This design was run with a modified .lib file in place of the original IHP SG13G2 PDK's. Gate delays, capacitances and power were changed (see the excerpt below), so these are not the results of the original IHP SG13G2. The PDK's .lef, .gds and wire RC files are unchanged.

**src/rtl/cache_controller.sv**
```systemverilog
// Write-through / write-allocate controller for a 4-way set-associative cache with per-set round-robin victims.
// Define MEM_TIMEOUT_EN to enable the memory-wait watchdog that aborts with cpu_resp_err.
module cache_controller #(
  parameter int NUM_SETS       = 32,
  parameter int NUM_WAYS       = 4,
  parameter int TIMEOUT_CYCLES = 255
) (
  input  logic        clk,
  input  logic        reset_n,
  input  logic        cpu_req_valid,
  output logic        cpu_req_ready,
  input  logic        cpu_req_write,
  input  logic [31:0] cpu_req_addr,
  input  logic [31:0] cpu_req_wdata,
  output logic        cpu_resp_valid,
  output logic [31:0] cpu_resp_rdata,
  output logic        cpu_resp_err,
  output logic        cache_read,
  output logic        cache_write,
  output logic [31:0] cache_address,
  output logic [31:0] cache_write_data,
  output logic [1:0]  cache_replace_way,
  input  logic [31:0] cache_read_data,
  input  logic        cache_hit,
  output logic        mem_req_valid,
  input  logic        mem_req_ready,
  output logic        mem_req_write,
  output logic [31:0] mem_req_addr,
  output logic [31:0] mem_req_wdata,
  input  logic        mem_resp_valid,
  input  logic [31:0] mem_resp_rdata
);

  typedef enum logic [2:0] {
    IDLE, LOOKUP, MEM_RD_REQ, MEM_RD_WAIT, FILL, MEM_WR_REQ, MEM_WR_WAIT, RESP
  } state_t;

  state_t      state, state_nxt;
  logic        write_q;
  logic [31:0] addr_q, wdata_q, data_q;
  logic [1:0]  ptr_q [NUM_SETS];
  logic [4:0]  idx;
  logic        ptr_adv;
  logic        abort;
  logic        err_q;

  assign idx     = addr_q[9:5];
  assign ptr_adv = (state == FILL) || (state == LOOKUP && write_q && !cache_hit);

  function automatic logic [1:0] next_way(input logic [1:0] w);
    return (w == 2'(NUM_WAYS - 1)) ? 2'd0 : w + 2'd1;
  endfunction

  always_comb begin
    state_nxt         = state;
    cpu_req_ready     = 1'b0;
    cpu_resp_valid    = 1'b0;
    cpu_resp_rdata    = 32'h0;
    cache_read        = 1'b0;
    cache_write       = 1'b0;
    cache_address     = 32'h0;
    cache_write_data  = 32'h0;
    cache_replace_way = 2'd0;
    mem_req_valid     = 1'b0;
    mem_req_write     = 1'b0;
    mem_req_addr      = 32'h0;
    mem_req_wdata     = 32'h0;
    unique case (state)
      IDLE: begin
        cpu_req_ready = 1'b1;
        if (cpu_req_valid) state_nxt = LOOKUP;
      end
      LOOKUP: begin
        cache_address = addr_q;
        cache_read    = 1'b1;
        if (write_q) begin
          // The array updates the matching way on a hit, otherwise allocates at the victim.
          cache_write       = 1'b1;
          cache_write_data  = wdata_q;
          cache_replace_way = ptr_q[idx];
          state_nxt         = MEM_WR_REQ;
        end else begin
          state_nxt = cache_hit ? RESP : MEM_RD_REQ;
        end
      end
      MEM_RD_REQ, MEM_WR_REQ: begin
        mem_req_valid = 1'b1;
        mem_req_write = write_q;
        mem_req_addr  = addr_q;
        mem_req_wdata = write_q ? wdata_q : 32'h0;
        if (mem_req_ready) state_nxt = write_q ? MEM_WR_WAIT : MEM_RD_WAIT;
      end
      MEM_RD_WAIT: if (mem_resp_valid) state_nxt = FILL;
      MEM_WR_WAIT: if (mem_resp_valid) state_nxt = RESP;
      FILL: begin
        cache_address     = addr_q;
        cache_write       = 1'b1;
        cache_write_data  = data_q;
        cache_replace_way = ptr_q[idx];
        state_nxt         = RESP;
      end
      RESP: begin
        cpu_resp_valid = 1'b1;
        cpu_resp_rdata = (write_q || err_q) ? 32'h0 : data_q;
        state_nxt      = IDLE;
      end
      default: state_nxt = IDLE;
    endcase
    if (abort) state_nxt = RESP;
  end

  always_ff @(posedge clk or negedge reset_n) begin
    if (!reset_n) begin
      state   <= IDLE;
      write_q <= 1'b0;
      addr_q  <= 32'h0;
      wdata_q <= 32'h0;
      data_q  <= 32'h0;
      for (int s = 0; s < NUM_SETS; s++) ptr_q[s] <= 2'd0;
    end else begin
      state <= state_nxt;
      if (state == IDLE && cpu_req_valid) begin
        write_q <= cpu_req_write;
        addr_q  <= cpu_req_addr;
        wdata_q <= cpu_req_wdata;
        data_q  <= 32'h0;
      end
      if (state == LOOKUP && !write_q && cache_hit) data_q <= cache_read_data;
      if (state == MEM_RD_WAIT && mem_resp_valid)    data_q <= mem_resp_rdata;
      if (ptr_adv) ptr_q[idx] <= next_way(ptr_q[idx]);
    end
  end

`ifdef MEM_TIMEOUT_EN
  localparam logic [7:0] TMO_LIMIT = 8'(TIMEOUT_CYCLES);

  logic [7:0] tmo_cnt;
  logic       in_mem;
  logic       stalled;

  assign in_mem  = (state == MEM_RD_REQ) || (state == MEM_RD_WAIT) ||
                   (state == MEM_WR_REQ) || (state == MEM_WR_WAIT);
  // A handshake or response landing on the limit cycle wins over the abort.
  assign stalled = ((state == MEM_RD_REQ) || (state == MEM_WR_REQ)) ? !mem_req_ready : !mem_resp_valid;
  assign abort   = in_mem && stalled && (tmo_cnt == TMO_LIMIT);

  always_ff @(posedge clk or negedge reset_n) begin
    if (!reset_n) begin
      tmo_cnt <= 8'd0;
      err_q   <= 1'b0;
    end else begin
      if (state_nxt != state) tmo_cnt <= 8'd0;
      else if (in_mem)        tmo_cnt <= tmo_cnt + 8'd1;
      if (state == IDLE && cpu_req_valid) err_q <= 1'b0;
      else if (abort)                     err_q <= 1'b1;
    end
  end

  assign cpu_resp_err = (state == RESP) && err_q;
`else
  assign abort        = 1'b0;
  assign err_q        = 1'b0;
  assign cpu_resp_err = 1'b0;
`endif

endmodule

```
**config.mk**
```make
export PLATFORM = ihp-sg13g2
export DESIGN_NAME = cache_controller
export DESIGN_NICKNAME = d
export VERILOG_FILES = /design/src/rtl/cache_controller.sv
export SDC_FILE = /design/constraint.sdc
export NUM_CORES = 1
export LEC_CHECK = 0
export BUFFER_PORTS_ARGS = -buffer_cell sg13g2_buf_2
export CAP_MARGIN = 20
export CORE_MARGIN = 24
export CORE_UTILIZATION = 46
export CTS_BUF_LIST = sg13g2_buf_8
export CTS_CLUSTER_DIAMETER = 100
export DETAILED_ROUTE_END_ITERATION = 12
export GPL_TIMING_DRIVEN = 0
export LIB_FILES = /design/modified/sg13g2_stdcell_typ_1p20V_25C.lib
export PLACE_DENSITY = 0.74
export SYNTH_ARGS = -nofsm -noshare
export SYNTH_HDL_FRONTEND = slang
export SYNTH_SLANG_ARGS = --single-unit
```
**constraint.sdc**
```tcl
create_clock -name clk -period 2.1 [get_ports clk]
set_input_delay 0.315 -clock clk [delete_from_list [all_inputs] [get_ports clk]]
set_output_delay 0.315 -clock clk [all_outputs]
set_load 0.01 [all_outputs]
```
**ihp-sg13g2_excerpts/config.mk**
```make
# From ihp-sg13g2/config.mk (excerpt)
# A value set with ?= is a default, which the design's own settings replace.
export DONT_USE_CELLS += \
sg13g2_lgcp_1 \
sg13g2_sighold \
sg13g2_slgcp_1 \
sg13g2_dfrbp_2
export MIN_ROUTING_LAYER    ?= Metal2
export MAX_ROUTING_LAYER    ?= Metal5
```
**ihp-sg13g2_excerpts/tech.lef**
```lef
# From ihp-sg13g2/lef/sg13g2_tech.lef (excerpt)
LAYER Metal1
  TYPE ROUTING ;
  DIRECTION HORIZONTAL ;
  PITCH 0.42 ;
  WIDTH 0.16 ;
END Metal1
LAYER Metal2
  TYPE ROUTING ;
  DIRECTION VERTICAL ;
  PITCH 0.48 ;
  WIDTH 0.20 ;
END Metal2
LAYER Metal3
  TYPE ROUTING ;
  DIRECTION HORIZONTAL ;
  PITCH 0.42 ;
  WIDTH 0.20 ;
END Metal3
LAYER Metal4
  TYPE ROUTING ;
  DIRECTION VERTICAL ;
  PITCH 0.48 ;
  WIDTH 0.20 ;
END Metal4
LAYER Metal5
  TYPE ROUTING ;
  DIRECTION HORIZONTAL ;
  PITCH 0.42 ;
  WIDTH 0.20 ;
END Metal5
# From ihp-sg13g2/lef/sg13g2_stdcell.lef (excerpt)
SITE CoreSite
  CLASS CORE ;
  SIZE 0.48 BY 3.78 ;
END CoreSite
```
**ihp-sg13g2_excerpts/setRC.tcl**
```tcl
# From ihp-sg13g2/setRC.tcl (excerpt)
# Resistance in kohm and capacitance in pF, per um of wire. Final timing uses extracted values instead.
set_layer_rc -layer Metal2 -resistance 2.53519E-03 -capacitance 1.69121E-04
set_layer_rc -layer Metal3 -resistance 1.54329E-03 -capacitance 1.82832E-04
set_layer_rc -layer Metal4 -resistance 6.31424E-04 -capacitance 1.66454E-04
set_layer_rc -layer Metal5 -resistance 6.84051E-04 -capacitance 8.57431E-05
set_wire_rc -signal -resistance 2.07259E-03 -capacitance 1.73072E-04
set_wire_rc -clock -resistance 2.48603E-03 -capacitance 1.44812E-04
```
**ihp-sg13g2_excerpts/modified/cells.lib**
```liberty
/* Modified .lib (not the original IHP SG13G2 values) */
/* Excerpt of the modified library that the flow read. It holds, for a selection of cell families,
   the type with the most instances after synthesis of run 1. It also covers part of the worst setup
   path after synthesis of run 1. Some of that path's arcs have their delay table, with only the
   index points near the path's slews and loads. Of an arc's conditions, only those that set its
   delay on the path are kept. The other tables are samples, cut to their first index points. Other
   cells, attributes and tables are omitted. */
/* /design/modified/sg13g2_stdcell_typ_1p20V_25C.lib (modified) */
library (sg13g2_stdcell_typ_1p20V_25C) {
  delay_model : table_lookup;
  capacitive_load_unit (1,pf);
  leakage_power_unit : "1pW";
  time_unit : "1ns";
  voltage_unit : "1V";
  input_threshold_pct_fall : 50;
  input_threshold_pct_rise : 50;
  nom_voltage : 1.2;
  output_threshold_pct_fall : 50;
  output_threshold_pct_rise : 50;
  slew_lower_threshold_pct_fall : 20;
  slew_lower_threshold_pct_rise : 20;
  slew_upper_threshold_pct_fall : 80;
  slew_upper_threshold_pct_rise : 80;
  power_lut_template (POWER_7x7ds1) {
    variable_1 : input_transition_time;
    variable_2 : total_output_net_capacitance;
  }
  lu_table_template (TIMING_DELAY_7x7ds1) {
    variable_1 : input_net_transition;
    variable_2 : total_output_net_capacitance;
  }
  power_lut_template (passive_POWER_7x1ds1) {
    variable_1 : input_transition_time;
  }
  cell (sg13g2_a21oi_2) {
    area : 14.5152;
    pin (Y) {
      direction : "output";
      function : "!((A1*A2)+B1)";
      timing () {
        related_pin : "A2";
        timing_sense : negative_unate;
        timing_type : combinational;
        cell_rise (TIMING_DELAY_7x7ds1) {
          index_1 ("0.0186, 0.0966, 0.174");
          index_2 ("0.001, 0.0468, 0.078");
          values ( \
            "0.0413063, 0.150436, 0.223603", \
            "0.0636244, 0.177273, 0.250544", \
            "0.0765734, 0.19982, 0.273839" \
          );
        }
      }
    }
    pin (A1) {
      direction : "input";
      capacitance : 0.00598743;
    }
    pin (A2) {
      direction : "input";
      capacitance : 0.00626269;
    }
    pin (B1) {
      direction : "input";
      capacitance : 0.00580931;
    }
  }
  cell (sg13g2_a22oi_1) {
    area : 10.8486;
    cell_leakage_power : 163.861;
    pin (Y) {
      direction : "output";
      function : "!((A1*A2)+(B1*B2))";
    }
    pin (A1) {
      direction : "input";
      capacitance : 0.00319672;
    }
    pin (A2) {
      direction : "input";
      capacitance : 0.00318856;
    }
    pin (B1) {
      direction : "input";
      capacitance : 0.00312901;
    }
    pin (B2) {
      direction : "input";
      capacitance : 0.00310585;
    }
  }
  cell (sg13g2_and2_1) {
    area : 9.072;
    cell_leakage_power : 116.969;
    pin (X) {
      direction : "output";
      function : "(A*B)";
      timing () {
        related_pin : "A";
        timing_sense : positive_unate;
        timing_type : combinational;
        cell_rise (TIMING_DELAY_7x7ds1) {
          index_1 ("0.0186, 0.0966, 0.174");
          index_2 ("0.001, 0.0234, 0.039");
          values ( \
            "0.078894, 0.160748, 0.212754", \
            "0.1172, 0.200212, 0.252128", \
            "0.142337, 0.226332, 0.278517" \
          );
        }
      }
      internal_power () {
        related_pin : "B";
        rise_power (POWER_7x7ds1) {
          index_1 ("0.0186, 0.0966");
          index_2 ("0.001, 0.0234, 0.039");
          values ( \
            "0.00627756, 0.00660088, 0.00660277", \
            "0.00607951, 0.00636894, 0.00644633" \
          );
        }
      }
    }
    pin (A) {
      direction : "input";
      capacitance : 0.00305107;
    }
    pin (B) {
      direction : "input";
      capacitance : 0.00304334;
    }
  }
  cell (sg13g2_buf_1) {
    area : 7.2576;
    cell_leakage_power : 102.595;
    pin (X) {
      direction : "output";
      function : "A";
    }
    pin (A) {
      direction : "input";
      capacitance : 0.00181071;
    }
  }
  cell (sg13g2_buf_16) {
    area : 45.36;
    pin (X) {
      direction : "output";
      function : "A";
      timing () {
        related_pin : "A";
        timing_sense : positive_unate;
        timing_type : combinational;
        cell_rise (TIMING_DELAY_7x7ds1) {
          index_1 ("0.0186, 0.0966");
          index_2 ("0.001, 0.3744, 0.624");
          values ( \
            "0.0766784, 0.178021, 0.238384", \
            "0.128246, 0.231223, 0.291459" \
          );
        }
      }
    }
    pin (A) {
      direction : "input";
      capacitance : 0.0136399;
    }
  }
  cell (sg13g2_dfrbpq_1) {
    area : 48.9888;
    cell_leakage_power : 893.403;
    pin (Q) {
      direction : "output";
      function : "IQ";
      timing () {
        related_pin : "CLK";
        timing_sense : non_unate;
        timing_type : rising_edge;
        cell_rise (TIMING_DELAY_7x7ds1) {
          index_1 ("0.0186, 0.0966");
          index_2 ("0.001, 0.0234");
          values ( \
            "0.178196, 0.252574", \
            "0.221027, 0.29606" \
          );
        }
      }
    }
    pin (CLK) {
      direction : "input";
      capacitance : 0.00218805;
      internal_power () {
        rise_power (passive_POWER_7x1ds1) {
          index_1 ("0.0186, 0.0966");
          values ( \
            "0.0106049, 0.0102341" \
          );
        }
      }
    }
    pin (D) {
      direction : "input";
      capacitance : 0.0011215;
    }
    pin (RESET_B) {
      direction : "input";
      capacitance : 0.00401846;
    }
    ff (IQ,IQN) {
      clear : "RESET_B'";
      clocked_on : "CLK";
      next_state : "D";
    }
  }
  cell (sg13g2_inv_1) {
    area : 5.4432;
    cell_leakage_power : 92.6147;
    pin (Y) {
      direction : "output";
      function : "!(A)";
      timing () {
        related_pin : "A";
        timing_sense : negative_unate;
        timing_type : combinational;
        cell_rise (TIMING_DELAY_7x7ds1) {
          index_1 ("0.0186, 0.0966");
          index_2 ("0.001, 0.0234, 0.039");
          values ( \
            "0.0215929, 0.0891417, 0.134544", \
            "0.0418251, 0.133748, 0.180959" \
          );
        }
      }
    }
    pin (A) {
      direction : "input";
      capacitance : 0.00235131;
    }
  }
  cell (sg13g2_mux2_1) {
    area : 18.144;
    cell_leakage_power : 221.705;
    pin (X) {
      direction : "output";
      function : "(!S*A0)+(S*A1)";
      timing () {
        related_pin : "S";
        timing_sense : negative_unate;
        timing_type : combinational;
        when : "(A0 * !A1)";
        cell_fall (TIMING_DELAY_7x7ds1) {
          index_1 ("0.0186, 0.0966");
          index_2 ("0.001, 0.0234");
          values ( \
            "0.185733, 0.274277", \
            "0.230469, 0.318916" \
          );
        }
      }
      internal_power () {
        related_pin : "S";
        rise_power (POWER_7x7ds1) {
          index_1 ("0.0186, 0.0966");
          index_2 ("0.001, 0.0234");
          values ( \
            "0.00689835, 0.0071876", \
            "0.00682893, 0.00710351" \
          );
        }
      }
    }
    pin (A0) {
      direction : "input";
      capacitance : 0.00333666;
    }
    pin (A1) {
      direction : "input";
      capacitance : 0.00346153;
    }
    pin (S) {
      direction : "input";
      capacitance : 0.00606037;
    }
  }
  cell (sg13g2_nand2_1) {
    area : 7.2576;
    cell_leakage_power : 75.5584;
    pin (Y) {
      direction : "output";
      function : "!(A*B)";
    }
    pin (A) {
      direction : "input";
      capacitance : 0.00349198;
    }
    pin (B) {
      direction : "input";
      capacitance : 0.00360353;
    }
  }
  cell (sg13g2_nand3_1) {
    area : 9.072;
    pin (Y) {
      direction : "output";
      function : "!(A*B*C)";
      timing () {
        related_pin : "C";
        timing_sense : negative_unate;
        timing_type : combinational;
        cell_fall (TIMING_DELAY_7x7ds1) {
          index_1 ("0.0186, 0.0966");
          index_2 ("0.001, 0.0234");
          values ( \
            "0.078297, 0.263743", \
            "0.113563, 0.306555" \
          );
        }
      }
    }
    pin (A) {
      direction : "input";
      capacitance : 0.00348452;
    }
    pin (B) {
      direction : "input";
      capacitance : 0.00364148;
    }
    pin (C) {
      direction : "input";
      capacitance : 0.0036048;
    }
  }
  cell (sg13g2_nor2_1) {
    area : 7.2576;
    cell_leakage_power : 81.265;
    pin (Y) {
      direction : "output";
      function : "!(A+B)";
      timing () {
        related_pin : "A";
        timing_sense : negative_unate;
        timing_type : combinational;
        cell_rise (TIMING_DELAY_7x7ds1) {
          index_1 ("0.0186, 0.0966");
          index_2 ("0.001, 0.0234, 0.039");
          values ( \
            "0.0423674, 0.174646, 0.265323", \
            "0.0662667, 0.20608, 0.297062" \
          );
        }
      }
    }
    pin (A) {
      direction : "input";
      capacitance : 0.00282783;
    }
    pin (B) {
      direction : "input";
      capacitance : 0.00271473;
    }
  }
  cell (sg13g2_o21ai_1) {
    area : 9.072;
    cell_leakage_power : 230.485;
    pin (Y) {
      direction : "output";
      function : "!((A1+A2)*B1)";
      timing () {
        related_pin : "A1";
        timing_sense : negative_unate;
        timing_type : combinational;
        cell_rise (TIMING_DELAY_7x7ds1) {
          index_1 ("0.0186, 0.0966, 0.174");
          index_2 ("0.001, 0.0234, 0.039");
          values ( \
            "0.0487943, 0.163248, 0.241618", \
            "0.0696043, 0.186903, 0.265481", \
            "0.0831353, 0.207148, 0.286013" \
          );
        }
      }
    }
    pin (A1) {
      direction : "input";
      capacitance : 0.00397843;
    }
    pin (A2) {
      direction : "input";
      capacitance : 0.00394191;
    }
    pin (B1) {
      direction : "input";
      capacitance : 0.00378736;
    }
  }
  cell (sg13g2_or4_1) {
    area : 14.5152;
    cell_leakage_power : 162.583;
    pin (X) {
      direction : "output";
      function : "(A+B+C+D)";
      timing () {
        related_pin : "A";
        timing_sense : positive_unate;
        timing_type : combinational;
        cell_rise (TIMING_DELAY_7x7ds1) {
          index_1 ("0.0186, 0.0966, 0.174");
          index_2 ("0.001, 0.0234, 0.039");
          values ( \
            "0.0628215, 0.127588, 0.16868", \
            "0.102886, 0.16751, 0.208616", \
            "0.130571, 0.196343, 0.2373" \
          );
        }
      }
    }
    pin (A) {
      direction : "input";
      capacitance : 0.00212204;
    }
    pin (B) {
      direction : "input";
      capacitance : 0.00204766;
    }
    pin (C) {
      direction : "input";
      capacitance : 0.0020208;
    }
    pin (D) {
      direction : "input";
      capacitance : 0.00195348;
    }
  }
  cell (sg13g2_tielo) {
    area : 7.2576;
    cell_leakage_power : 91.9783;
    pin (L_LO) {
      direction : "output";
      function : "0";
    }
  }
  cell (sg13g2_xor2_1) {
    area : 14.5152;
    cell_leakage_power : 160.791;
    pin (X) {
      direction : "output";
      function : "(A^B)";
      timing () {
        related_pin : "A";
        timing_sense : positive_unate;
        timing_type : combinational;
        when : "!B";
        cell_rise (TIMING_DELAY_7x7ds1) {
          index_1 ("0.0186, 0.0966, 0.174");
          index_2 ("0.0234, 0.039");
          values ( \
            "0.263219, 0.378996", \
            "0.309541, 0.425605", \
            "0.340617, 0.456453" \
          );
        }
      }
    }
    pin (A) {
      direction : "input";
      capacitance : 0.00614744;
    }
    pin (B) {
      direction : "input";
      capacitance : 0.0054951;
    }
  }
}
```
# results with the modified .lib
# Yosys cells after proc, flatten, opt, wreduce, memory -nomap -nowiden
# Index checks and enable logic that the tools add are counted.
# word_totals
ff_bits	164
latch_bits	0
ram_bits	0
romBits	0
output_inout_bits	169
word_cells	102
n_memories	0
# classes
addsub	1
mul	0
div_mod_pow	0
order_cmp	2
eq_ne	12
shifts	0
mux	34
bitwise	1
reduce_logical	15
# op_table
cell	n
32-bit 2-to-1 mux	9
64-bit bitwise mux	1
32-bit case mux with 2 select lines	1
3-bit 2-to-1 mux	7
3-bit case mux with 7 select lines	1
3-bit equality test (second input constant)	4
2-bit binary-select mux with 5-bit select	1
2-bit demux with 5-bit select	1
2-bit 2-to-1 mux	5
2-bit inequality test (second input constant)	4
1-bit logical AND	7
3-bit by 2-bit equality test with 1-bit output (second input constant)	2
6-bit >= comparator (second input constant)	1
6-bit by 1-bit < comparator with 1-bit output (second input constant)	1
1-bit 2-to-1 mux	6
5-bit NOT with 6-bit output	1
2-bit case mux with 2 select lines	1
4-bit AND reduction	1
2-bit OR reduction	2
3-bit by 1-bit equality test with 1-bit output (second input constant)	1
3-bit zero test	1
3-bit nonzero test	1
2-bit by 1-bit adder with 2-bit output (second input constant)	1
2-bit equality test (second input constant)	1
other kinds (3)	4

# Depth between registers and ports, before layout
# Gate-level depths: netlist of run 1.
# logic_depth
word_depth	7
ltp_mapped	11

# Least setup slack after synthesis of run 1
# No wires, ideal clock.
# synth_timing
kind	register to register
start	reg addr_q[6]
end	reg ptr_q[17] in the netlist's numbering
arrival_time_ns	1.756
slack_ns	0.207
path_stages_with_launch	11
n_path_buf	4
synth_period_minus_slack_ns	1.893
path_cell_list	dfrbpq_1 -> buf_8 -> buf_16 -> mux2_1 -> a21oi_2 -> nand3_1 -> a221oi_1 -> buf_8 -> xor2_1 -> buf_8 -> mux2_1
# synth_via
elab_chain_cells	7
word_cells_on_any_way	13
# synth_rtl
element	line	rtl
from (decl)	40	logic [31:0] addr_q, wdata_q, data_q;
from (signal assigned)	124	addr_q <= cpu_req_addr;
5-bit NOT with 6-bit output (implied by the code) (*)	130	if (ptr_adv) ptr_q[idx] <= next_way(ptr_q[idx]);
2-bit binary-select mux with 5-bit select	130	
2-bit 2-to-1 mux (implied by the code) (2 in a row)	130	
2-bit by 1-bit adder with 2-bit output or 2-bit equality test (tied branches)	51	return (w == 2'(NUM_WAYS - 1)) ? 2'd0 : w + 2'd1;
2-bit 2-to-1 mux	51	
64-bit bitwise mux (*)	130	
to (signal, indexed assignment)	130	
to (decl)	41	logic [1:0] ptr_q [NUM_SETS];
# Mark *: on every way between the ends. The rest lies on a longest branch, timed or not. The select of a mux whose other input is x is not followed.
# A chain may end at the register's enable or synchronous reset.

# Worst setup path in the final report of run 1
# layout_timing
start	reg state[1]
end	out mem_req_wdata[13]
# layout_via
elab_chain_cells	3
word_cells_on_any_way	4
# layout_rtl
element	line	rtl
from (decl)	38	state_t state, state_nxt;
from (signal assigned)	121	state <= state_nxt;
3-bit by 2-bit equality test with 1-bit output or 3-bit equality test (tied branches)	68	unique case (state)
2-bit OR reduction (*)	68	
32-bit 2-to-1 mux (*)	68	
to (decl)	29	output logic [31:0] mem_req_wdata,
# Mark *: on every way between the ends. The rest lies on a longest branch, timed or not.

# Use of the excerpt's cells after synthesis of run 1
# synth_cell_usage
cell_type	n	total_area_um2
dfrbpq_1	164	8034.2
mux2_1	142	2576.4
and2_1	138	1251.9
nand2_1	87	631.4
a22oi_1	70	759.4
inv_1	42	228.6
buf_1	40	290.3
nor2_1	24	174.2
o21ai_1	18	163.3
nand3_1	5	45.4
buf_16	1	45.4
a21oi_2	1	14.5
or4_1	1	14.5
xor2_1	1	14.5
tielo	1	7.3
types not in the excerpt (20)	98	1251.9
total	833	15503.2

# Cell delays on the worst setup path before layout of run 1
# No wires, ideal clock.
# synth_launch
kind	register to register
launch_clock_arrival_ns	0.0000
# synth_path_arcs
cell_type	arc	edges	input_transition_ns	load_pF	arc_delay_ns
dfrbpq_1	CLK -> Q	rise -> rise	0.0000	0.0070	0.1878
buf_8	A -> X	rise -> rise	0.0457	0.0239	0.1069
buf_16	A -> X	rise -> rise	0.0365	0.0658	0.1062
mux2_1	S -> X	rise -> fall	0.0424	0.0062	0.2198
a21oi_2	A2 -> Y	fall -> rise	0.0595	0.0038	0.0597
nand3_1	C -> Y	rise -> fall	0.0374	0.0030	0.1039
a221oi_1	B2 -> Y	fall -> rise	0.0908	0.0070	0.1521
buf_8	A -> X	rise -> rise	0.1280	0.0219	0.1535
xor2_1	A -> X	rise -> rise	0.0405	0.0277	0.3080
buf_8	A -> X	rise -> rise	0.3247	0.0339	0.2287
mux2_1	A0 -> X	rise -> rise	0.0599	0.0011	0.1295
# synth_path_end
arrival_time_ns	1.7559
required_ns	1.9626
slack_ns	0.2067

# results with the modified .lib
==> results of run 1 <==
## critical path, stage by stage (launching register included)
cell      delay [ns]
dfrbpq_2        0.25
buf_8           0.13
buf_16          0.10
nand3_1         0.11
o21ai_1         0.07
buf_8           0.15
and2_2          0.20
buf_8           0.16
buf_16          0.11
and2_1          0.13
buf_8           0.12
## placed cells by master, fill, tap and decap left out, drive strengths merged
cell	instances
buf	573
dfrbpq	164
mux2	142
and2	138
nand2	88
a22oi	70
inv	46
nor2	24
o21ai	18
a21oi	15
nor2b	12
nand2b	11
nor3	6
nand3	5
a221oi	5
mux4	4
a21o	4
nor4	3
nand3b	2
and3	2
or2	1
or4	1
and4	1
xor2	1
tielo	1
## Yosys cell counts, drive strengths merged
cell type,n
a21oi,15
or2,1
or4,1
and2,138
mux4,4
nand2b,11
nand3b,2
nor4,3
nand2,88
inv,42
mux2,142
tielo,1
and4,1
nor3,6
a22oi,70
nor2b,12
dfrbpq,164
and3,2
xor2,1
a21o,4
nand3,5
o21ai,18
a221oi,5
nor2,24
buf,73
## metrics by stage
step	cell area (um2)	total power [mW]	instances	util [%]	setup TNS, ns
CTS	21600	14.8	1302	66.5	-4.80
global route	23400	16.8	1337	71.7	-28.12
floorplan	15500	9.04	833	-	0
global placement	18200	10.7	1135	56.0	-138.42
detailed placement	18800	11.0	1215	57.8	-64.35
finish	23400	16.2	1337	71.7	-8.32
## power groups by stage
stage                     sequential, mW  combinational, mW  clock, mW
final                               6.48               7.45       2.28
after global routing                6.58               7.85       2.41
after CTS                           6.43               6.13       2.27
after detailed placement            6.42               4.58          0
after global placement              6.42               4.26          0
after floorplan                     6.21               2.83          0
## cells by family (layout without fill, tap and decap cells)
kind of cell / count (synthesis) / count (layout) / share of synthesized area, %
other: 1 / 1 / 0.0468
muxes: 146 / 146 / 17.6
DFF: 164 / 164 / 51.8
buffers and inverters: 115 / 619 / 6.46
xor gates and xnor gates: 1 / 1 / 0.0936
AOI/OAI and AO/OA: 112 / 112 / 7.66
and+or+nand+nor: 294 / 294 / 16.3
## per-layer routing
metal   wire (um)  GRT usage, %  vias up
Metal1          -             -     3967
Metal2      25000          27.8     4122
Metal3      22900          18.9      451
Metal4       3580         0.322        4
Metal5         12             0        -
## worst max-delay path by stage
| stage | to | slack, ns | cells after the start |
|---|---|---|---|
| after floorplan | ptr_q[17]$_DFFE_PN0P_ | 0.21 | 10 |
| after global placement | ptr_q[59]$_DFFE_PN0P_ | -0.89 | 1 |
| after detailed placement | ptr_q[41]$_DFFE_PN0P_ | -0.93 | 14 |
| after CTS | cache_replace_way[0] | -0.20 | 11 |
| after global routing | mem_req_wdata[20] | -0.30 | 10 |
| final | mem_req_wdata[13] | -0.16 | 10 |
## flip-flops by register name, summed over array words and instances (netlist names)
| signal | cells |
|---|---|
| ptr_q | 64 |
| addr_q | 32 |
| data_q | 32 |
| wdata_q | 32 |
| state | 3 |
| write_q | 1 |
## what timing repair did
action	in CTS	in global routing
setup buffers	43	44
endpoints found under the setup margin	283	253
resized for setup	187	170
pin swaps	13	29
## final cells by class
class                   instances  share of cell area [%]
flip-flops and latches        164                    34.4
multi-input cells             553                    27.9
repair buffers                463                    26.8
clock buffers                  49                    4.95
plain buffers                  61                    4.53
inverters                      42                    1.23
clock inverters                 4                  0.0932
tie cells                       1                  0.0311
==> results.md, run 1 <==
* Drt first pass iters at 5
* NetSw at 4.80 mW
* Die width at 232 um
* R2R Setup Slk at -0.11 ns
* Clock Skews at 0.0186 ns
* Internal power at 11.4 mW
* Worst EP arrival at 1.94 ns
* Number of global-route vias before repair at 8356
* R2r startpoint: addr_q[6]$_DFFE_PN0P_
* Clk network pwr share at 14.1%
* FF/Latch Area at 8040 um2
* Synth area leader: dfrbpq_1
* Max-capacitance violation count at 0
* Max-fanout violation count at 1
* Multi-input logic area at 6530 um2
* Cells on worst reg2reg path at 13
* Tapcells at 0
* Slew @ Worst Pin at 0.413 ns
* Core Region at 32600 um2
* Starting density of the core at 47.6%
* Hold Slack at 0.125 ns
* Seq/Total Area, Yosys at 51.8%
* Setup Viol. Count Final at 98
* Worst Path Max Fanout at 8
* Placer Congestion at 0.615
* Final hold viol count at 0
* Clock slew at reported path FFs at 0.04 ns
* Crit share post-route at 108%
* WL final at 51500 um
* Synth area leaders: dfrbpq_1 52%, mux2_1 17%, and2_1 8.1%
* Min Tclk post-route at 2.26 ns
* Failing checks: fanout limit, setup timing
* DRC Markers at 0
* Gr usage total at 11.5%
* Ant. Diodes at 0
* Maximum clock path buffer count at 3
* Share of cells above drive strength 1 at 39.8%
* Status: finished with violations
* Pwr dens at 693 nW/um2
* Setup crit end kind: output pin
* CP startpoint kind: flip-flop
* Die area at 53600 um2
* Worst vdd ir at 16100 uV
* HPWL after DPL at 37100 um
* Rel. slew slack at 83.5%
* Initial antenna violation count at 0
* Violation count after the first detailed-routing iteration at 674
* Syn nets at 968
* CTS tree: done
* # clock sinks at 164
* Fill count at 1285
* Setup Slack @ Placement at -0.932 ns
* Yosys top cell area share at 51.8%
* Avg WL per Cell at 38.5 um
* Die Height at 232 um
* CTS HTree Levels at 5
* CTS buffer count at 49
* Clk Latency, worst-skew pair at 0.42 ns
* Hold endpoint: data_q[15]$_DFFE_PN0P_
* Worst EP required at 1.78 ns
* CP Class: reg -> out
* Worst Setup SP: state[1]$_DFFE_PN0P_
* Min setup slack post-route at -0.159 ns
* Mapped cell area at 15500 um2
* Vias/cell at 6.39
* Hold Path Depth at 3
* Via count at 8544
* Layout area overhead at 50.7%
* Mean Syn Cell Area at 18.6 um2
* GRT overflow at 0
* R2R Path End: ptr_q[41]$_DFFE_PN0P_
* Row count at 47
* #FFs+latches synth at 164
* First-pass GRT wire length at 68100 um
* Syn Inst Count at 833
* Max Slew Vio Count at 0
* Ys Warns at 1
* Nets@finish at 1470
* Sw Ratio at 29.6%
* Sequential power share at 40.0%
* Distinct cells, synth at 35
* LEAKAGE at 1180 nW
* Largest net degree at the start of global routing at 17
* Gate power share at 46.0%
* Min-delay src: cache_read_data[15]
* Max Fclk at 0.443 GHz
* ANT nets after route at 0
* CTS Root Buffer Type: buf_8
* Ports at 304
* IO buf count at 302
* CTS Hold Bufs at 0
* Unrepaired setup endpoints after global routing: yes
* Worst Hold Class: in -> reg
(Power assumes the default switching activity.)
==> run 2, diff against run 1 <==
==> constraint.sdc (replaced) <==
create_clock -name clk -period 2.8 [get_ports clk]
set_input_delay 0.42 -clock clk [delete_from_list [all_inputs] [get_ports clk]]
set_output_delay 0.42 -clock clk [all_outputs]
set_load 0.01 [all_outputs]
# results with the modified .lib
==> run 2 against run 1 <==
  * The flow finishes with violations (fanout limit)
  * Total power is 38% lower
  * Core utilization is 9.6 points lower
  * First-iteration DRC count down 24%
  * Largest power group is now registers
==> results.md, run 2 (same netlist as run 1, synthesis figures left out) <==
* Clock slew at reported path FFs at 0.04 ns (about the same)
* IO buf count at 302 (unchanged)
* Non-filler cells, final at 1276 (-4.6%)
* Drt first pass iters at 5 (unchanged)
* CTS tree: done
* Worst EP arrival at 2.24 ns (+0.30 ns)
* Crit share post-route at 94.9%
* Tapcells at 0 (unchanged)
* Unrepaired setup endpoints after global routing: no
* Setup crit end kind: output pin
* Pwr dens at 500 nW/um2 (-28%)
* Cell Chain, Critical Path: buf_8, buf_2, nand3b_1, buf_2, a21oi_1, a21oi_2, nand3_1, a221oi_1, buf_8, buf_2, buf_8, nor2_1, buf_2
* Layout area overhead at 30.6%
* Max-capacitance violation count at 0 (unchanged)
* Worst Path Max Fanout at 8 (unchanged)
* LEAKAGE at 1360 nW (+16%)
* CTS Hold Bufs at 0 (unchanged)
* Row count at 47 (unchanged)
* Fin area at 20300 um2 (-13%)
* Max-fanout violation count at 1 (unchanged)
* Die area at 53600 um2 (unchanged)
* Violation count after the first detailed-routing iteration at 514 (-24%)
* Setup Viol. Count Final at 0 (-100%)
* Placed cell area at 18800 um2 (unchanged)
* Via count at 7868 (-7.9%)
* Max Fclk at 0.376 GHz
* Crit path largest cell delay at 0.22 ns (-0.03 ns)
* Status: finished with violations
* Largest Register: ptr_q
* Rel. slew slack at 80.4% (-3.1 points)
* # clock sinks at 164 (unchanged)
* Die Height at 232 um (unchanged)
* CP Class: reg -> out
* Gr usage total at 11.0% (-0.56 points)
* Worst vdd ir at 11900 uV (-26%)
* Util after Layout at 62.2% (-9.6 points)
* Failing checks: fanout limit
* Power Total at 10.1 mW (-38%)
* DRC Markers at 0 (unchanged)
* Ports at 304 (unchanged)
* CTS buffer count at 49 (unchanged)
* Fill count at 1625 (+26%)
* CP max stage cell: dfrbpq_1
* Commonest non-fill, non-tap cell in the layout: buf_2
* Clk Latency, worst-skew pair at 0.42 ns (about the same)
* ANT nets after route at 0 (unchanged)
* CP startpoint kind: flip-flop
* Slew @ Worst Pin at 0.491 ns (+0.0781 ns)
* WL final at 45800 um (-11%)
* Number of global-route vias before repair at 8088 (-3.2%)
* GRT overflow at 0 (unchanged)
* Vias/cell at 6.17 (-3.5%)
* Die width at 232 um (unchanged)
* Initial antenna violation count at 0 (unchanged)
* Largest net degree at the start of global routing at 17 (unchanged)
* Worst EP required at 2.38 ns (+0.60 ns)
* CTS HTree Levels at 5 (unchanged)
* Ant. Diodes at 0 (unchanged)
* Maximum clock path buffer count at 3 (unchanged)
* Clock Skews at 0.0132 ns (-0.00534 ns)
* Most frequent cells in the layout: 331 x buf_2, 164 x dfrbpq_1, 142 x mux2_1
* Placer Congestion at 0.615 (unchanged)
* Starting density of the core at 47.6% (unchanged)
* Max Slew Vio Count at 0 (unchanged)
* Share of cells above drive strength 1 at 32.7% (-7.1 points)
* CTS Root Buffer Type: buf_8
* Flip-flop count of the largest register after layout at 64 (unchanged)
* First-pass GRT wire length at 64800 um (-4.9%)
* Final hold viol count at 0 (unchanged)
* Most Frequent Cell on Critical Path: buf_2
* Dpl cells at 1215 (unchanged)
* Nets@finish at 1409 (-4.1%)
* Avg WL per Cell at 35.9 um (-6.7%)
* Worst Hold Class: in -> reg
* HPWL after DPL at 37100 um (unchanged)
* Min Tclk post-route at 2.66 ns
* Core Region at 32600 um2 (unchanged)
==> run 2: routing by layer <==
| metal | GRT usage, % | wire length (um) | vias up |
|---|---|---|---|
| Metal5 | 0 | 43 | - |
| Metal4 | 0.354 | 2020 | 3 |
| Metal3 | 18.6 | 21700 | 240 |
| Metal2 | 25.7 | 22100 | 3783 |
| Metal1 | - | - | 3842 |
==> run 2: area by class of cell <==
type,instances,area (um2),share of cell area (%)
buffer,72,807,3.99
clock buffer,49,1160,5.71
clock inverter,4,21.8,0.108
inverter,42,229,1.13
multi-input combinational,553,6470,32.0
sequential,164,8030,39.7
tie,1,7.26,0.0358
timing repair buffer,391,3520,17.4
==> run 2: power by group <==
part | internal, mW | total, mW | switching (mW)
clock | 1.07 | 1.70 | 0.621
sequential | 4.34 | 4.80 | 0.459
combinational | 1.60 | 3.62 | 2.03
==> run 2: critical path: cells and delay by family (launching register included) <==
kind	cells	cell delay, ns
AND/OR/NAND/NOR	3	0.25
flip-flops	1	0.22
AO/OA/AOI/OAI	3	0.30
buffers and inverters	7	1.04
==> run 2: through the flow <==
step | setup WS (ns) | hold slack, ns | TNS, ns
5_1_grt | 0.0152 | 0.202 | 0
6_report | 0.144 | 0.226 | 0
3_5_place_dp | -0.232 | 0.361 | -4.61
4_1_cts | 0.000124 | 0.196 | 0
2_1_floorplan | 0.907 | 0.341 | 0
3_3_place_gp | -0.292 | 0.357 | -35.69
==> run 2: worst paths after layout <==
kind,startpoint,to,slack [ns],cells after the start
min,cache_read_data[15],data_q[15]$_DFFE_PN0P_,0.23,3
min reg2reg,data_q[20]$_DFFE_PN0P_,data_q[20]$_DFFE_PN0P_,0.38,2
max reg2reg,addr_q[9]$_DFFE_PN0P_,ptr_q[41]$_DFFE_PN0P_,0.18,15
min in group asynchronous,reset_n,wdata_q[30]$_DFFE_PN0P_,0.57,2
max,addr_q[9]$_DFFE_PN0P_,cache_replace_way[0],0.14,13
max in group asynchronous,reset_n,data_q[24]$_DFFE_PN0P_,1.03,5
==> run 2: timing repair <==
action	4_1_cts	5_1_grt
setup buffers	0	9
pin swaps	0	1
resized for setup	21	23
endpoints found under the setup margin	51	128
==> run 3, diff against run 2 <==
--- a/config.mk
+++ b/config.mk
@@ -9,7 +9,7 @@
 export CAP_MARGIN = 20
 export CORE_MARGIN = 24
 export CORE_UTILIZATION = 46
-export CTS_BUF_LIST = sg13g2_buf_8
+export CTS_BUF_LIST = sg13g2_buf_16
 export CTS_CLUSTER_DIAMETER = 100
 export DETAILED_ROUTE_END_ITERATION = 12
 export GPL_TIMING_DRIVEN = 0
# results with the modified .lib
==> run 3 against run 2 <==
  * The run still ends with fanout limit unresolved
  * Core utilization rose by 3.0 points
  * Via count grew 0.14%
  * Cell count fell by 0.39%
  * Critical path type unchanged
  * Sequential cell count unchanged
  * Die area unchanged
==> results.md, run 3 (same netlist as run 1, synthesis figures left out) <==
* Status: finished with violations
* Failing checks: fanout limit
* Max Slew Vio Count at 0 (unchanged)
* Placer Congestion at 0.615 (unchanged)
* CP bufs+invs at 7 (unchanged)
* Ports at 304 (unchanged)
* Worst vdd ir at 11800 uV (-1.3%)
* Most frequent cells in the layout: 336 x buf_2, 164 x dfrbpq_1, 142 x mux2_1
* Fill count at 1533 (-5.7%)
* Vias/cell at 6.20 (+0.53%)
* CTS tree: done
* Placed cell area at 18800 um2 (unchanged)
* Drt first pass iters at 4 (-1)
* Starting density of the core at 47.6% (unchanged)
* Die Height at 232 um (unchanged)
* GRT overflow at 0 (unchanged)
* Multi-input logic area at 6460 um2 (-0.11%)
* WL final at 46300 um (+1.0%)
* Worst EP required at 2.38 ns (about the same)
* Most used routing layer: Metal2
* Pwr dens at 532 nW/um2 (+6.5%)
* CP startpoint kind: flip-flop
* CP Class: reg -> out
* First-pass GRT wire length at 65900 um (+1.6%)
* Min Tclk post-route at 2.63 ns (-0.0269 ns)
* Largest Register: ptr_q
* Die width at 232 um (unchanged)
* Setup TNS at 0 ns (unchanged)
* CTS Root Buffer Type: buf_16
* Unrepaired setup endpoints after global routing: no
* ANT nets after route at 0 (unchanged)
* Commonest non-fill, non-tap cell in the layout: buf_2
* Share of cells above drive strength 1 at 32.7% (+0.050 points)
* Violation count after the first detailed-routing iteration at 584 (+14%)
* Clock slew at reported path FFs at 0.03 ns (about the same)
* CTS HTree Levels at 5 (unchanged)
* DRC Markers at 0 (unchanged)
* Gate power share at 31.7% (-4.1 points)
* Nets@finish at 1404 (-0.35%)
* Worst Path Max Fanout at 8 (unchanged)
* Internal power at 8.03 mW (+15%)
* Avg WL per Cell at 36.4 um (+1.4%)
* Max Fclk at 0.380 GHz (+1.0%)
* Gr usage total at 11.2% (+0.19 points)
* Non-filler cells, final at 1271 (-0.39%)
* CTS buffer count at 49 (unchanged)
* Flip-flop count of the largest register after layout at 64 (unchanged)
* Row count at 47 (unchanged)
* Fin area at 21200 um2 (+4.9%)
* CTS Hold Bufs at 0 (unchanged)
* Clk network pwr share at 25.8% (+9.0 points)
* Clock Skews at 0.00627 ns (-0.00695 ns)
* Core Region at 32600 um2 (unchanged)
* Critical path's top delay family: buffers and inverters
* Metal2 GRT Util at 26.4% (+0.68 points)
* Worst Hold Class: in -> reg
* Max-fanout violation count at 1 (unchanged)
* Setup Viol. Count Final at 0 (unchanged)
* Clk Latency, worst-skew pair at 0.39 ns (-0.03 ns)
* Crit path largest cell delay at 0.31 ns (+0.09 ns)
* Dpl cells at 1215 (unchanged)
* Global-route track usage on Metal4 at 0.418% (+0.064 points)
* Maximum clock path buffer count at 3 (unchanged)
* CP max stage cell: nor3_1
* Setup crit end kind: output pin
* Number of global-route vias before repair at 8159 (+0.88%)
* Util after Layout at 65.2% (+3.0 points)
* HPWL after DPL at 37100 um (unchanged)
* IO buf count at 302 (unchanged)
* Cell Chain, Critical Path: buf_8, buf_2, buf_1, nor3_1, a22oi_1, o21ai_1, a221oi_1, buf_8, buf_2, buf_8, nor2_1, buf_2
* FF/Latch Area at 8030 um2 (unchanged)
* Ant. Diodes at 0 (unchanged)
* Sequential power share at 42.5% (-4.9 points)
* Worst EP arrival at 2.21 ns (-0.03 ns)
* Initial antenna violation count at 0 (unchanged)
* Largest net degree at the start of global routing at 17 (unchanged)
* LEAKAGE at 1290 nW (-4.9%)
* Crit share post-route at 93.9% (-0.96 points)
* Max-capacitance violation count at 0 (unchanged)
* Die area at 53600 um2 (unchanged)
* NetSw at 3.26 mW (+4.9%)
* Layout area overhead at 37.0%
* Sw Ratio at 28.9% (-1.9 points)
* GR Util Metal3 at 18.7% (+0.11 points)
* # clock sinks at 164 (unchanged)
* Final hold viol count at 0 (unchanged)
* Slew @ Worst Pin at 0.479 ns (-0.0125 ns)
* Tapcells at 0 (unchanged)
* Via count at 7879 (+0.14%)
* Rel. slew slack at 80.9% (+0.50 points)
==> run 3: cell types whose count changed in the layout (fill, tap and decap cells not counted), sizes merged <==
cell,change
buf,-5
==> run 3: layout make-up <==
cell class / instances / share of cell area [%]
buffer: 72 / 3.73
timing repair buffer: 386 / 16.3
multi-input combinational: 553 / 30.4
clock buffer: 49 / 10.5
clock inverter: 4 / 0.103
tie: 1 / 0.0342
sequential: 164 / 37.8
inverter: 42 / 1.08
==> run 3: routing by layer <==
layer | routed length, um | vias up
Metal5 | 9 | -
Metal4 | 2390 | 2
Metal3 | 21700 | 299
Metal1 | - | 3826
Metal2 | 22200 | 3752
==> run 3: path summary, 6_finish.rpt <==
kind                                              from                      end  slack [ns]  depth (start not counted)
worst max-delay path             addr_q[7]$_DFFE_PN0P_     cache_replace_way[0]        0.17                         12
worst min-delay path               cache_read_data[15]   data_q[15]$_DFFE_PN0P_        0.26                          3
worst max register to register   addr_q[6]$_DFFE_PN0P_    ptr_q[41]$_DFFE_PN0P_        0.24                         11
worst min register to register  data_q[20]$_DFFE_PN0P_   data_q[20]$_DFFE_PN0P_        0.37                          2
max in group asynchronous                      reset_n  wdata_q[27]$_DFFE_PN0P_        1.00                          5
min in group asynchronous                      reset_n  wdata_q[24]$_DFFE_PN0P_        0.62                          2
==> run 3: worst reg2reg max path: stages (launching register included) <==
cell and delay [ns]:
dfrbpq_1 0.21, buf_8 0.11, buf_4 0.15, buf_2 0.24, mux4_1 0.37, a22oi_1 0.12, and4_1 0.24, xor2_1 0.16
buf_2 0.17, buf_8 0.14, buf_1 0.28, mux2_1 0.25
==> run 3: stage by stage <==
| step | power [mW] | setup WS (ns) | hold WS [ns] |
|---|---|---|---|
| 3_3_place_gp | 8.01 | -0.292 | 0.357 |
| 6_report | 11.3 | 0.171 | 0.262 |
| 5_1_grt | 11.8 | 0.000405 | 0.230 |
| 3_5_place_dp | 8.25 | -0.232 | 0.361 |
| 4_1_cts | 11.2 | 0.0110 | 0.224 |
| 2_1_floorplan | 6.78 | 0.907 | 0.341 |
==> run 3: timing repair <==
item / CTS / global route
resized for setup: 21 / 17
pin swaps: 0 / 1
setup endpoints to repair: 51 / 112
setup buffers: 1 / 3
==> run 3: power by group through the flow <==
| stage | Clock (mW) | Sequential [mW] | Combinational (mW) |
|---|---|---|---|
| after floorplan | 0 | 4.66 | 2.12 |
| after global placement | 0 | 4.81 | 3.20 |
| after detailed placement | 0 | 4.82 | 3.44 |
| after CTS | 2.92 | 4.80 | 3.51 |
| after global routing | 3.03 | 4.88 | 3.88 |
| final | 2.91 | 4.80 | 3.58 |
